### src/rtl/pending_request_arbiter.sv
// pending_request_arbiter
//   Registered successor to the combinational priority encoder. Request pulses
//   are latched into sticky pending bits; a per-line mask selects which pending
//   lines may win. One winner (fixed lowest-index-first, or round-robin after
//   the last accepted grant) is offered on a valid/ready grant handshake.
//
// Ports
//   clock           in   single clock, rising edge
//   reset           in   synchronous, active-high
//   requestPulses   in   [WIDTH]        1 sets the corresponding pending bit
//   requestMask     in   [WIDTH]        1 = line eligible; masked lines stay pending
//   grantReady      in   consumer accepts the current grant
//   pendingSignals  out  [WIDTH]        registered pending bits (unmasked)
//   anyPending      out  |(pending & mask)
//   grantValid      out  registered grant offer
//   grantIndex      out  [INDEX_WIDTH]  registered winner, stable while grantValid
module pending_request_arbiter #(
   parameter int WIDTH       = 32,
   parameter int INDEX_WIDTH = 5,
   parameter int ROUND_ROBIN = 0
) (
   input  logic                   clock,
   input  logic                   reset,
   input  logic [WIDTH-1:0]       requestPulses,
   input  logic [WIDTH-1:0]       requestMask,
   input  logic                   grantReady,
   output logic [WIDTH-1:0]       pendingSignals,
   output logic                   anyPending,
   output logic                   grantValid,
   output logic [INDEX_WIDTH-1:0] grantIndex
);

   typedef enum logic {ST_IDLE, ST_GRANT} state_t;

   state_t                 state_q, state_d;
   logic [WIDTH-1:0]       pending_q, pending_d;
   logic [INDEX_WIDTH-1:0] grant_idx_q, grant_idx_d;
   logic [INDEX_WIDTH-1:0] last_q, last_d;

   logic [WIDTH-1:0]       eligible;
   logic [WIDTH-1:0]       clr_vec;
   logic                   accept;
   logic [INDEX_WIDTH-1:0] rr_start;
   logic [INDEX_WIDTH-1:0] win_hi, win_lo, winner;
   logic                   found_hi;

   // Arbitration looks only at registered pending bits, never this cycle's pulses.
   assign eligible = pending_q & requestMask;
   assign accept   = (state_q == ST_GRANT) && grantReady;

   // Clear the granted line on accept; a same-cycle pulse re-sets it.
   always_comb begin
      clr_vec = '0;
      for (int i = 0; i < WIDTH; i++)
         clr_vec[i] = accept && (grant_idx_q == INDEX_WIDTH'(i));
      pending_d = (pending_q & ~clr_vec) | requestPulses;
   end

   // Winner search. rr_start is 0 in fixed mode, so win_hi is simply the lowest
   // eligible line. In round-robin mode win_hi is the lowest eligible line at or
   // above lastGranted+1; if none exists the scan wraps and win_lo is used.
   always_comb begin
      rr_start = '0;
      if (ROUND_ROBIN != 0 && last_q != INDEX_WIDTH'(WIDTH - 1))
         rr_start = last_q + 1'b1;
      win_hi   = '0;
      win_lo   = '0;
      found_hi = 1'b0;
      // Descending scan: the last assignment is the lowest matching index.
      for (int i = WIDTH - 1; i >= 0; i--) begin
         if (eligible[i]) begin
            win_lo = INDEX_WIDTH'(i);
            if (INDEX_WIDTH'(i) >= rr_start) begin
               win_hi   = INDEX_WIDTH'(i);
               found_hi = 1'b1;
            end
         end
      end
      winner = found_hi ? win_hi : win_lo;
   end

   // Grant FSM: no preemption while a grant is outstanding; one IDLE bubble per accept.
   always_comb begin
      state_d     = state_q;
      grant_idx_d = grant_idx_q;
      last_d      = last_q;
      case (state_q)
         ST_IDLE: begin
            if (|eligible) begin
               grant_idx_d = winner;
               state_d     = ST_GRANT;
            end
         end
         ST_GRANT: begin
            if (grantReady) begin
               last_d  = grant_idx_q;
               state_d = ST_IDLE;
            end
         end
         default: state_d = ST_IDLE;
      endcase
   end

   always_ff @(posedge clock) begin
      if (reset) begin
         state_q     <= ST_IDLE;
         pending_q   <= '0;
         grant_idx_q <= '0;
         last_q      <= INDEX_WIDTH'(WIDTH - 1);
      end else begin
         state_q     <= state_d;
         pending_q   <= pending_d;
         grant_idx_q <= grant_idx_d;
         last_q      <= last_d;
      end
   end

   assign pendingSignals = pending_q;
   assign anyPending     = |eligible;
   assign grantValid     = (state_q == ST_GRANT);
   assign grantIndex     = grant_idx_q;

endmodule

### config.mk
export PLATFORM = asap7
export DESIGN_NAME = pending_request_arbiter
export DESIGN_NICKNAME = d
export VERILOG_FILES = /design/src/rtl/pending_request_arbiter.sv
export SDC_FILE = /design/constraint.sdc
export NUM_CORES = 1
export LEC_CHECK = 0
export BUFFER_PORTS_ARGS = -buffer_cell BUFx2_ASAP7_75t_R
export CAP_MARGIN = 10
export CORE_UTILIZATION = 35
export CORNER = BC
export CTS_CLUSTER_SIZE = 24
export DETAILED_ROUTE_END_ITERATION = 10
export GPL_TIMING_DRIVEN = 0
export SYNTH_ARGS = -nofsm -noshare
export SYNTH_HDL_FRONTEND = slang
export SYNTH_SLANG_ARGS = --single-unit
### constraint.sdc
# times in ps, capacitances in fF
create_clock -name clock -period 535 [get_ports clock]
set_clock_uncertainty 10 [all_clocks]
set_input_delay 26.75 -clock clock [delete_from_list [all_inputs] [get_ports clock]]
set_output_delay 26.75 -clock clock [all_outputs]
set_load 5 [all_outputs]
==> results by group, run 1 <==
Critical path
  • Worst endpoint required time: 498 ps
  • Number of cells on the critical path: 7
  • CP Data Arrival Time: 229 ps
  • Worst Setup SP: pendingSignals[8]$_SDFF_PP0_
  • Worst path bufs/invs: 2
  • CP Capture Type: primary output
  • Startpoint types: flop
  • RR Startpoint: pendingSignals[30]$_SDFF_PP0_
  • Slowest CP cell: DFFHQNx1
  • Worst setup endpoint: anyPending
  • CP max stage delay: 50 ps
  • Setup CP Type: flop to primary output
  • RR Endpoint: grantIndex[1]$_SDFFE_PP0P_
  • R2R Setup Slk: 302 ps
  • CP cell instances: INVx3 > NAND2x2 > OA21x2 > AND3x1 > NAND2x1 > OR4x2 > BUFx2
  • Cell family with most CP delay: simple AND/OR/NAND/NOR gates
  • Critical path fanouts, max: 4
  • Worst R2R Path Depth: 9

Logic synthesis
  • Mapped cell area: 32.5 µm²
  • Seq/Total Area, Yosys: 34.1%
  • Synthesized flop and latch total: 38
  • Cell count after synthesis: 268
  • Syn nets: 335
  • Synth Area per Inst: 0.121 µm²
  • Count of cell types in the netlist: 31
  • Yosys warnings: 1

Floorplan
  • # IOs: 106
  • Site row count: 35
  • Die Wd: 11.6 µm
  • Full die area: approximately 140 µm²
  • CORE AREA: 90.8 µm²
  • Chip height: between 10 and 15 µm
  • Initial Utilization: 35.8%

Clock tree
  • Clock slew at reported path FFs: about 28 ps
  • CTS resizes: 0
  • # hold bufs at CTS: 36
  • Root buffer cell: BUFx2
  • Clock Latency Late Sink: 40 ps
  • Post-CTS Setup Inserts: 0
  • H-tree level count: 2
  • CTS tree: built
  • TritonCTS Buffers: 5
  • Clk buf depth: 2
  • Sinks on Clock Net: 38

Run
  • # Max-Cap Violations: 0

Routing
  • Vias per cell: 6.23
  • Via count: around 3200
  • DRC: 0
  • Final wirelength: between 800 and 900 µm
  • Post-route ant nets: 0
  • Initial drt markers: 80
  • Routed len/inst: 1.76 µm
  • TritonRoute pass-1 iters: 3

Timing
  • Final min period: about 270 ps
  • Slew margin rel.: ~74%
  • Fmax: between 3000 and 4000 MHz
  • Worst-margin pin slew: 82.6 ps
  • Setup TNS: 0 ps
  • RSZ-0062 raised after global routing: no
  • Final hold violation count: 0
  • Final setup vio count: 0
  • Period utilisation layout: 49.6%
  • Max-slew violation count: 0

Placed design
  • Hpwl dp: 715 µm
  • Final GP Congestion: 0.523
  • IO buf count: 105
  • Post-placement cell count: 443

Pwr
  • P_sw: 0.103 mW
  • Flop pwr share: 40.5%
  • Leak Pwr: 25.5 nW
  • Switching part of the total: 34.0%
  • Worst VDD drop: 1560 µV
  • Logic gate share of total power: between 30 and 40%
  • Int Pwr: 0.199 mW
  • Clock share of power: 22.9%
  • Power per cell area: 6390 nW/µm²

Min path
  • Hold Crit Class: input pin to flop

Finish
  • Layout area overhead: 45.2%
  • N_diodes: 0
  • Fillers: 534
  • Final cell count without fillers: 509
  • Share of cells above drive strength 1: 59.7%
  • Fin nets: 505

Global routing
  • GR peak layer: M2
  • M3 GRT Util: 15.4%
  • GR Overflow Total: 0
  • First-pass GRT wire length: ~1.4 mm
  • Grt M4 use: 3.02%
  • All-Layer GR Usage: 8.00%
  • Vias in the first global route: 3101
  • Largest net degree at the start of global routing: 12
  • Grt M2 use: 17.4%

Outcome
  • Status: completed
-- how the worst min path moves through the flow --
stage                 startpoint                       endpoint  slack [ps]  depth (start not counted)
2_1_floorplan   requestPulses[0]   pendingSignals[0]$_SDFF_PP0_          22                          1
3_3_place_gp   requestPulses[27]  pendingSignals[27]$_SDFF_PP0_          34                          2
3_5_place_dp    requestPulses[7]   pendingSignals[7]$_SDFF_PP0_          34                          2
4_1_cts        requestPulses[30]  pendingSignals[30]$_SDFF_PP0_         0.2                          3
5_1_grt         requestPulses[6]   pendingSignals[6]$_SDFF_PP0_         0.1                          3
6_report       requestPulses[12]  pendingSignals[12]$_SDFF_PP0_           2                          3
-- area by class of cell --
cell class / count / area [µm²] / area share, %
well taps: 70 / 2.04 / 4.32
clock buffers: 8 / 0.787 / 1.67
inverters: 56 / 2.78 / 5.90
repair buffers: 163 / 11.9 / 25.2
plain buffers: 5 / 0.437 / 0.926
flip-flops and latches: 38 / 11.1 / 23.5
multi-input cells: 169 / 18.2 / 38.6
-- power by group through the flow --
stage	Clock [mW]	Sequential (mW)	Combinational [mW]
6_report	0.0691	0.122	0.110
2_1_floorplan	0	0.125	0.0721
3_3_place_gp	0	0.126	0.101
4_1_cts	0.0700	0.122	0.107
5_1_grt	0.0734	0.123	0.115
3_5_place_dp	0	0.126	0.101
-- per-layer routing --
metal,vias to the layer above,routed length (µm)
M7,-,0
M4,62,84
M2,1652,356
M6,0,0
M1,1271,-
M5,0,61
M3,186,395
-- sequential cells by signal, summed over array words and instances (netlist names) --
register,count
pendingSignals,32
grantValid,1
grantIndex,5
-- stage by stage --
step / cell area, µm² / setup WS [ps] / hold slack [ps] / util (%) / total power [mW]
finish: 47.2 / 269 / 1.77 / 52.0 / 0.302
global route: 47.2 / 260 / 0.124 / 52.0 / 0.312
CTS: 45.6 / 269 / 0.238 / 50.2 / 0.300
detailed placement: 42.2 / 302 / 33.9 / 46.5 / 0.227
global placement: 42.2 / 299 / 33.8 / 46.5 / 0.227
floorplan: 32.5 / 297 / 22.3 / - / 0.198
-- kinds of logic (layout without fill, tap and decap cells) --
group | count (synthesis) | after routing | share of synthesized area (%)
simple gates | 50 | 50 | 14.0
compound gates | 119 | 119 | 42.0
flops | 38 | 38 | 34.1
buf+inv | 61 | 232 | 9.91
-- tightest hold or removal path, stage by stage --
cell and delay [ps]:
BUFx2 11, BUFx2 12, OA21x2 16
-- cells in the mapped netlist (all sizes together) --
cell	n	area share (%)
INV	56	8.6
OA21	41	13
DFFHQN	38	34
AOI21	33	12
NAND2	14	3.9
AND3	13	3.5
AND2	11	3.1
AO21	9	2.4
AO221	7	3.2
OAI21	7	2.5
AO22	6	2.5
BUF	5	1.3
NOR2	5	1.3
OA211	5	1.8
AO32	4	1.4
AO222	3	1.6
OR2	3	0.81
AND4	2	0.63
AOI22	2	0.90
AO33	1	0.45
OA222	1	0.54
OR3	1	0.27
OR4	1	0.36
-- placed cells by master, fill, tap and decap left out, types with 2 or more instances in the layout --
cell type / instances
INVx2: 10
AND3x1: 13
NOR2x1: 5
AO221x1: 6
AND2x2: 10
AO22x2: 2
OR2x2: 3
AOI21x1: 33
INVx1: 40
AO222x2: 3
OA21x2: 41
OAI21x1: 7
AO22x1: 4
OA211x2: 5
INVx3: 5
DFFHQNx1: 38
AOI22x1: 2
BUFx2: 173
AND4x1: 2
AO32x1: 4
NAND2x1: 13
AO21x1: 9
(Power assumes the default switching activity.)
==> inputs of run 2 (changes only) <==
ABC_AREA = 1   (was not set)
clock period = 258 ps   (was 535 ps; I/O delays follow)
==> run 2 against run 1 <==
- final area grew 15%
- power grew 120%
- die area grew 8.2%
- global-route usage shrank 0.26 points
- hold slack gained 0.12 ps
- synthesized area grew 10%
- via count shrank 0.44%
- cell count grew 14%
- largest power group is now combinational logic
- clock power grew 110%
- combinational power grew 140%
- critical endpoint unchanged
- register-to-register slack lost 290 ps
==> results by group, run 2 <==
Routing
  • Wire length on M3: 420 µm (was 395 µm)
  • Final wirelength: 891 µm (was 898 µm)
  • Post-route ant nets: 0 (unchanged)
  • M4 wire length: 69 µm (was 84 µm)
  • Routed len/inst: 1.53 µm (was 1.76 µm)
  • M2 Routed Length: 344 µm (was 356 µm)
  • Vias per cell: 5.43 (was 6.23)
  • TritonRoute pass-1 iters: 2 (was 3)
  • Via count: 3157 (was 3171)
  • DRC: 0 (unchanged)
  • Initial drt markers: 12 (was 80)

Pwr
  • Worst VDD drop: 3510 µV (was 1560 µV)
  • Leak Pwr: 32.7 nW (was 25.5 nW)
  • Logic gate share of total power: 40.1% (was 36.6%)
  • P_sw: 0.232 mW (was 0.103 mW)
  • Flop pwr share: 38.7% (was 40.5%)
  • Switching part of the total: 34.8% (was 34.0%)
  • Clock share of power: 21.3% (was 22.9%)
  • Int Pwr: 0.436 mW (was 0.199 mW)
  • Power per cell area: 12300 nW/µm² (was 6390 nW/µm²)

Timing
  • Final WS setup: 7.48 ps (was 269 ps)
  • Fmax: 3990 MHz
  • Period utilisation layout: 97.1%
  • Final setup vio count: 0 (unchanged)
  • Max-slew violation count: 0 (unchanged)
  • Worst-margin pin slew: 50.0 ps (was 82.6 ps)
  • Final min period: 251 ps
  • Slew margin rel.: 84.4% (was 74.2%)
  • Final hold violation count: 0 (unchanged)
  • RSZ-0062 raised after global routing: yes (was no)

Logic synthesis
  • Yosys warnings: 1 (unchanged)
  • Mapped cell area: 35.8 µm² (was 32.5 µm²)
  • Count of cell types in the netlist: 23 (was 31)
  • Synth Area per Inst: 0.125 µm² (was 0.121 µm²)
  • Synthesized flop and latch total: 38 (unchanged)
  • Seq/Total Area, Yosys: 31.0% (was 34.1%)
  • Area contributors post-synth: DFFHQNx1 31%, AOI21x1 15%, OA21x2 9.4%, AND2x2 6.8%, INVx4 5.4% (was DFFHQNx1 34%, OA21x2 13%, AOI21x1 12%, INVx1 5.4%, AND3x1 3.5%)
  • Top FF cell, synth: DFFHQNx1 (unchanged)
  • Cell count after synthesis: 286 (was 268)
  • Commonest cells post-synth: 45 x AOI21x1, 38 x DFFHQNx1, 33 x OA21x2 (was 41 x OA21x2, 40 x INVx1, 38 x DFFHQNx1)
  • Count leader, synth: AOI21x1 (was OA21x2)
  • Ys async rst share: 0% (unchanged)
  • Synth area leader: DFFHQNx1 (unchanged)
  • Syn nets: 353 (was 335)
  • Share of the synthesized area in the top cell type: 31.0% (was 34.1%)

Critical path
  • CP cell instances: INVx4 > NAND2x2 > AND2x2 > AND2x2 > AND2x2 > AND3x2 > AND2x2 > INVx1 > BUFx3 (was INVx3 > NAND2x2 > OA21x2 > AND3x1 > NAND2x1 > OR4x2 > BUFx2)
  • CP max stage delay: 52 ps (was 50 ps)
  • Setup CP Type: flop to primary output (unchanged)
  • Startpoint types: flop (unchanged)
  • Cell family with most CP delay: simple AND/OR/NAND/NOR gates (unchanged)
  • Worst path bufs/invs: 3 (was 2)
  • Slowest CP cell: DFFHQNx1 (unchanged)
  • CP Data Arrival Time: 228 ps (was 229 ps)
  • CP most frequent cell: AND2x2
  • Critical path fanouts, max: 2 (was 4)
  • CP Capture Type: primary output (unchanged)
  • Worst endpoint required time: 235 ps (was 498 ps)

Clock tree
  • TritonCTS Buffers: 5 (unchanged)
  • Root buffer cell: BUFx2 (unchanged)
  • Clk buf depth: 2 (unchanged)
  • Clock slew at reported path FFs: 26 ps (was 28 ps)
  • CTS tree: built (unchanged)
  • H-tree level count: 2 (unchanged)
  • Clock Latency Late Sink: 40 ps (about the same)
  • Sinks on Clock Net: 38 (unchanged)

Floorplan
  • Chip height: 12.1 µm (was 11.6 µm)
  • Die Wd: 12.1 µm (was 11.6 µm)
  • # IOs: 106 (unchanged)
  • Full die area: 147 µm² (was 135 µm²)
  • Initial Utilization: 35.6% (was 35.8%)
  • CORE AREA: 100 µm² (was 90.8 µm²)
  • Site row count: 37 (was 35)

Placed design
  • Final GP Congestion: 0.533 (was 0.523)
  • Hpwl dp: 731 µm (was 715 µm)
  • Setup slack at placement: 2.09 ps (was 302 ps)
  • IO buf count: 105 (unchanged)

Global routing
  • GR Overflow Total: 0 (unchanged)
  • All-Layer GR Usage: 7.74% (was 8.00%)
  • Vias in the first global route: 3319 (was 3101)
  • First-pass GRT wire length: 1.46 mm (was 1.38 mm)
  • Largest net degree at the start of global routing: 12 (unchanged)

Finish
  • Commonest non-fill, non-tap cell in the layout: BUFx2 (unchanged)
  • Commonest non-fill, non-tap cells in the layout: 222 x BUFx2, 45 x AOI21x1, 37 x DFFHQNx1 (was 173 x BUFx2, 41 x OA21x2, 40 x INVx1)
  • Layout area overhead: 52.2% (was 45.2%)
  • Fin nets: 573 (was 505)
  • N_diodes: 0 (unchanged)
  • Largest register FFs: 32 (unchanged)
  • Share of cells above drive strength 1: 70.6% (was 59.7%)
  • Layout Utilization: 54.2% (was 52.0%)
  • Fillers: 579 (was 534)

Run
  • # Max-Cap Violations: 0 (unchanged)

Min path
  • Hold Crit Class: input pin to flop (unchanged)

Outcome
  • Status: completed (unchanged)
==> run 2: tightest hold or removal path, delay by kind of cell <==
| kind | cells | cell delay (ps) |
|---|---|---|
| buffers and inverters | 3 | 35 |
| AO/OA/AOI/OAI | 1 | 15 |
==> run 2: final timing paths <==
check | slack [ps] | to | cells past startpoint | startpoint
worst min-delay path | 2 | pendingSignals[31]$_SDFF_PP0_ | 4 | requestPulses[31]
worst min register to register | 43 | grantValid$_SDFF_PP0_ | 2 | grantValid$_SDFF_PP0_
worst max register to register | 10 | grantIndex[0]$_SDFFE_PP0P_ | 19 | pendingSignals[31]$_SDFF_PP0_
worst max-delay path | 7 | anyPending | 9 | pendingSignals[16]$_SDFF_PP0_
==> run 2: power groups by stage <==
stage | clock (mW) | sequential [mW] | combinational, mW
final | 0.142 | 0.258 | 0.268
after global routing | 0.148 | 0.260 | 0.281
after CTS | 0.142 | 0.259 | 0.265
after global placement | 0 | 0.266 | 0.227
after floorplan | 0 | 0.265 | 0.168
after detailed placement | 0 | 0.267 | 0.227
==> run 2: cell type report <==
cell class                      instances  area [µm²]  share of cell area (%)
Tap cell                               74        2.16                    3.96
Multi-Input combinational cell        192        20.7                    38.0
Sequential cell                        38        11.1                    20.4
Clock buffer                            8       0.787                    1.45
Buffer                                  9       0.656                    1.21
Timing Repair Buffer                  213        15.6                    28.7
Inverter                               47        3.46                    6.35
==> run 2: what timing repair did <==
action / 4_1_cts / 5_1_grt
hold buffers: 100 / 3
pin swaps: 0 / 0
setup endpoints to repair: 1 / 2
gates resized for setup: 1 / 4
endpoints found under the hold margin: 35 / 3
setup buffers: 2 / 3
==> run 2: per-stage QoR <==
stage | setup TNS, ps | instance area, µm² | instances | power [mW] | hold slack (ps)
2_1_floorplan | 0 | 35.8 | 286 | 0.433 | -2.37
3_3_place_gp | 0 | 45.6 | 465 | 0.493 | 12.9
3_5_place_dp | 0 | 45.6 | 465 | 0.494 | 13.0
4_1_cts | 0 | 53.8 | 575 | 0.666 | 0.00153
5_1_grt | -3.15 | 54.4 | 581 | 0.689 | 0.254
6_report | 0 | 54.4 | 581 | 0.669 | 1.89
==> run 2: per-layer routing <==
layer / up-vias / track usage (%) / part of all wire (%)
M4: 60 / 2.59 / 7.7
M3: 159 / 15.8 / 47
M7: - / 0 / 0
M2: 1576 / 15.9 / 39
M5: 0 / 3.41 / 6.3
M1: 1362 / - / -
M6: 0 / 0 / 0
==> run 2: cell families after synthesis <==
kind of cell,count (synthesis),share of synthesized area [%]
AOI/OAI and AO/OA,106,32.5
DFF,38,31.0
buffers and inverters,56,11.5
and+or+nand+nor,86,25.0
==> inputs of run 3 (changes only) <==
ABC_AREA = not set   (was 1)
==> run 3 against run 2 <==
- routed wire length increased by 5.5%
- cell count shrank 4.3%
- sequential power shrank 2%
- maximum frequency up 0.53%
- combinational power is 7% lower
- largest cell class unchanged
- largest power group is now registers
==> results by group, run 3 (same netlist as run 1, synthesis figures left out) <==
Pwr
  • Switching part of the total: 33.8% (was 34.8%)
  • Worst VDD drop: 3260 µV (was 3510 µV)
  • Flop pwr share: 39.3% (was 38.7%)
  • Power per cell area: 12700 nW/µm² (was 12300 nW/µm²)
  • Clock share of power: 22.2% (was 21.3%)
  • Leak Pwr: 27.6 nW (was 32.7 nW)
  • P_sw: 0.218 mW (was 0.232 mW)
  • Total chip power: 0.645 mW (was 0.669 mW)
  • Int Pwr: 0.427 mW (was 0.436 mW)
  • Logic gate share of total power: 38.5% (was 40.1%)

Clock tree
  • Sinks on Clock Net: 38 (unchanged)
  • CTS tree: built (unchanged)
  • Clock Latency Late Sink: 40 ps (about the same)
  • Clk buf depth: 2 (unchanged)
  • TritonCTS Buffers: 5 (unchanged)
  • Root buffer cell: BUFx2 (unchanged)
  • H-tree level count: 2 (unchanged)
  • Clock slew at reported path FFs: 28 ps (was 26 ps)

Placed design
  • Hpwl dp: 715 µm (was 731 µm)
  • Placed cell area: 42.2 µm² (was 45.6 µm²)
  • Final GP Congestion: 0.523 (was 0.533)
  • Setup slack at placement: 24.5 ps (was 2.09 ps)
  • Post-placement cell count: 443 (was 465)
  • IO buf count: 105 (unchanged)

Critical path
  • Setup CP Type: flop to primary output (unchanged)
  • Startpoint types: flop (unchanged)
  • Slowest CP cell: DFFHQNx1 (unchanged)
  • CP cell instances: INVx3 > NAND2x2 > OA21x2 > AND3x1 > NAND2x1 > OR4x2 > BUFx2 (was INVx4 > NAND2x2 > AND2x2 > AND2x2 > AND2x2 > AND3x2 > AND2x2 > INVx1 > BUFx3)
  • CP Data Arrival Time: 226 ps (was 228 ps)
  • CP Capture Type: primary output (unchanged)
  • CP max stage delay: 48 ps (was 52 ps)
  • Worst endpoint required time: 235 ps (about the same)
  • Critical path fanouts, max: 4 (was 2)

Floorplan
  • Die Wd: 11.6 µm (was 12.1 µm)
  • Chip height: 11.6 µm (was 12.1 µm)
  • Full die area: 135 µm² (was 147 µm²)
  • CORE AREA: 90.8 µm² (was 100 µm²)
  • Initial Utilization: 35.8% (was 35.6%)
  • # IOs: 106 (unchanged)
  • Site row count: 35 (was 37)

Finish
  • Fin nets: 552 (was 573)
  • Post-route cell area: 50.7 µm² (was 54.4 µm²)
  • Share of cells above drive strength 1: 63.6% (was 70.6%)
  • N_diodes: 0 (unchanged)
  • Commonest non-fill, non-tap cells in the layout: 218 x BUFx2, 41 x OA21x2, 40 x INVx1 (was 222 x BUFx2, 45 x AOI21x1, 37 x DFFHQNx1)
  • Largest register FFs: 32 (unchanged)
  • Final cell count without fillers: 556 (was 581)
  • Fillers: 560 (was 579)
  • Commonest non-fill, non-tap cell in the layout: BUFx2 (unchanged)
  • Layout area overhead: 55.8% (was 52.2%)
  • Layout Utilization: 55.8% (was 54.2%)

Timing
  • RSZ-0062 raised after global routing: no (was yes)
  • Final setup vio count: 0 (unchanged)
  • Fmax: 4010 MHz (was 3990 MHz)
  • Max-slew violation count: 0 (unchanged)
  • Min Hold Slack: 5.55 ps (was 1.89 ps)
  • Period utilisation layout: 96.6% (was 97.1%)
  • Worst-margin pin slew: 82.3 ps (was 50.0 ps)
  • Final min period: 249 ps (was 251 ps)
  • Setup TNS: 0 ps (unchanged)
  • Final hold violation count: 0 (unchanged)
  • Final WS setup: 8.80 ps (was 7.48 ps)
  • Slew margin rel.: 74.3% (was 84.4%)

Outcome
  • Status: completed (unchanged)

Global routing
  • First-pass GRT wire length: 1.49 mm (was 1.46 mm)
  • All-Layer GR Usage: 8.57% (was 7.74%)
  • GR Overflow Total: 0 (unchanged)
  • Vias in the first global route: 3455 (was 3319)
  • Largest net degree at the start of global routing: 12 (unchanged)

Routing
  • Vias per cell: 6.08 (was 5.43)
  • Initial drt markers: 63 (was 12)
  • Via count: 3378 (was 3157)
  • DRC: 0 (unchanged)
  • Routed len/inst: 1.69 µm (was 1.53 µm)
  • TritonRoute pass-1 iters: 4 (was 2)
  • Final wirelength: 940 µm (was 891 µm)
  • Post-route ant nets: 0 (unchanged)

Run
  • # Max-Cap Violations: 0 (unchanged)

Min path
  • Hold Crit Class: input pin to flop (unchanged)
==> run 3: cell types whose count changed in the layout (fill, tap and decap cells not counted), sizes merged, moves of 8 or more <==
cell	delta
AND2	-27
OA21	+8
AOI21	-12
NAND2	-8
INV	+9
NOR2	-9
OAI21	-8
==> run 3: power groups by stage <==
| stage | registers [mW] | logic, mW | clock network (mW) |
|---|---|---|---|
| 2_1_floorplan | 0.260 | 0.149 | 0 |
| 3_3_place_gp | 0.261 | 0.210 | 0 |
| 3_5_place_dp | 0.262 | 0.210 | 0 |
| 4_1_cts | 0.254 | 0.245 | 0.145 |
| 5_1_grt | 0.255 | 0.259 | 0.152 |
| 6_report | 0.254 | 0.249 | 0.143 |
==> run 3: what timing repair did <==
| action | 4_1_cts | 5_1_grt |
|---|---|---|
| hold buffers | 97 | 6 |
| gates resized for setup | 0 | 0 |
| setup buffers | 0 | 2 |
| setup endpoints to repair | 0 | 1 |
| endpoints found under the hold margin | 35 | 6 |
==> run 3: area by class of cell <==
cell class	count	area, µm²	area share (%)
Buffer	5	0.437	0.863
Clock buffer	8	0.787	1.55
Inverter	56	2.78	5.49
Multi-Input combinational cell	169	18.2	36.0
Sequential cell	38	11.1	21.9
Tap cell	70	2.04	4.03
Timing Repair Buffer	210	15.3	30.3
==> run 3: worst max-delay path: cells and delay by family (launching register included) <==
family	cells	cell delay, ps
AND/OR/NAND/NOR	4	85
flip-flops	1	48
buffers and inverters	2	31
AO/OA/AOI/OAI	1	19
==> run 3: path summary, 6_finish.rpt <==
check,startpoint,slack (ps),cells past startpoint,to
min reg2reg,pendingSignals[15]$_SDFF_PP0_,40,2,pendingSignals[15]$_SDFF_PP0_
min,requestMask[3],6,4,grantIndex[1]$_SDFFE_PP0P_
max,pendingSignals[8]$_SDFF_PP0_,9,7,anyPending
max reg2reg,pendingSignals[8]$_SDFF_PP0_,19,10,grantIndex[1]$_SDFFE_PP0P_
==> run 3: layer usage <==
layer  vias to the layer above  routed length, µm  global-route usage, %
M1                        1365                  -                      -
M2                        1763                357                   17.9
M3                         189                433                   17.4
M5                           0                 59                   3.28
M7                           -                  0                      0
M6                           0                  0                      0
M4                          61                 90                   3.16
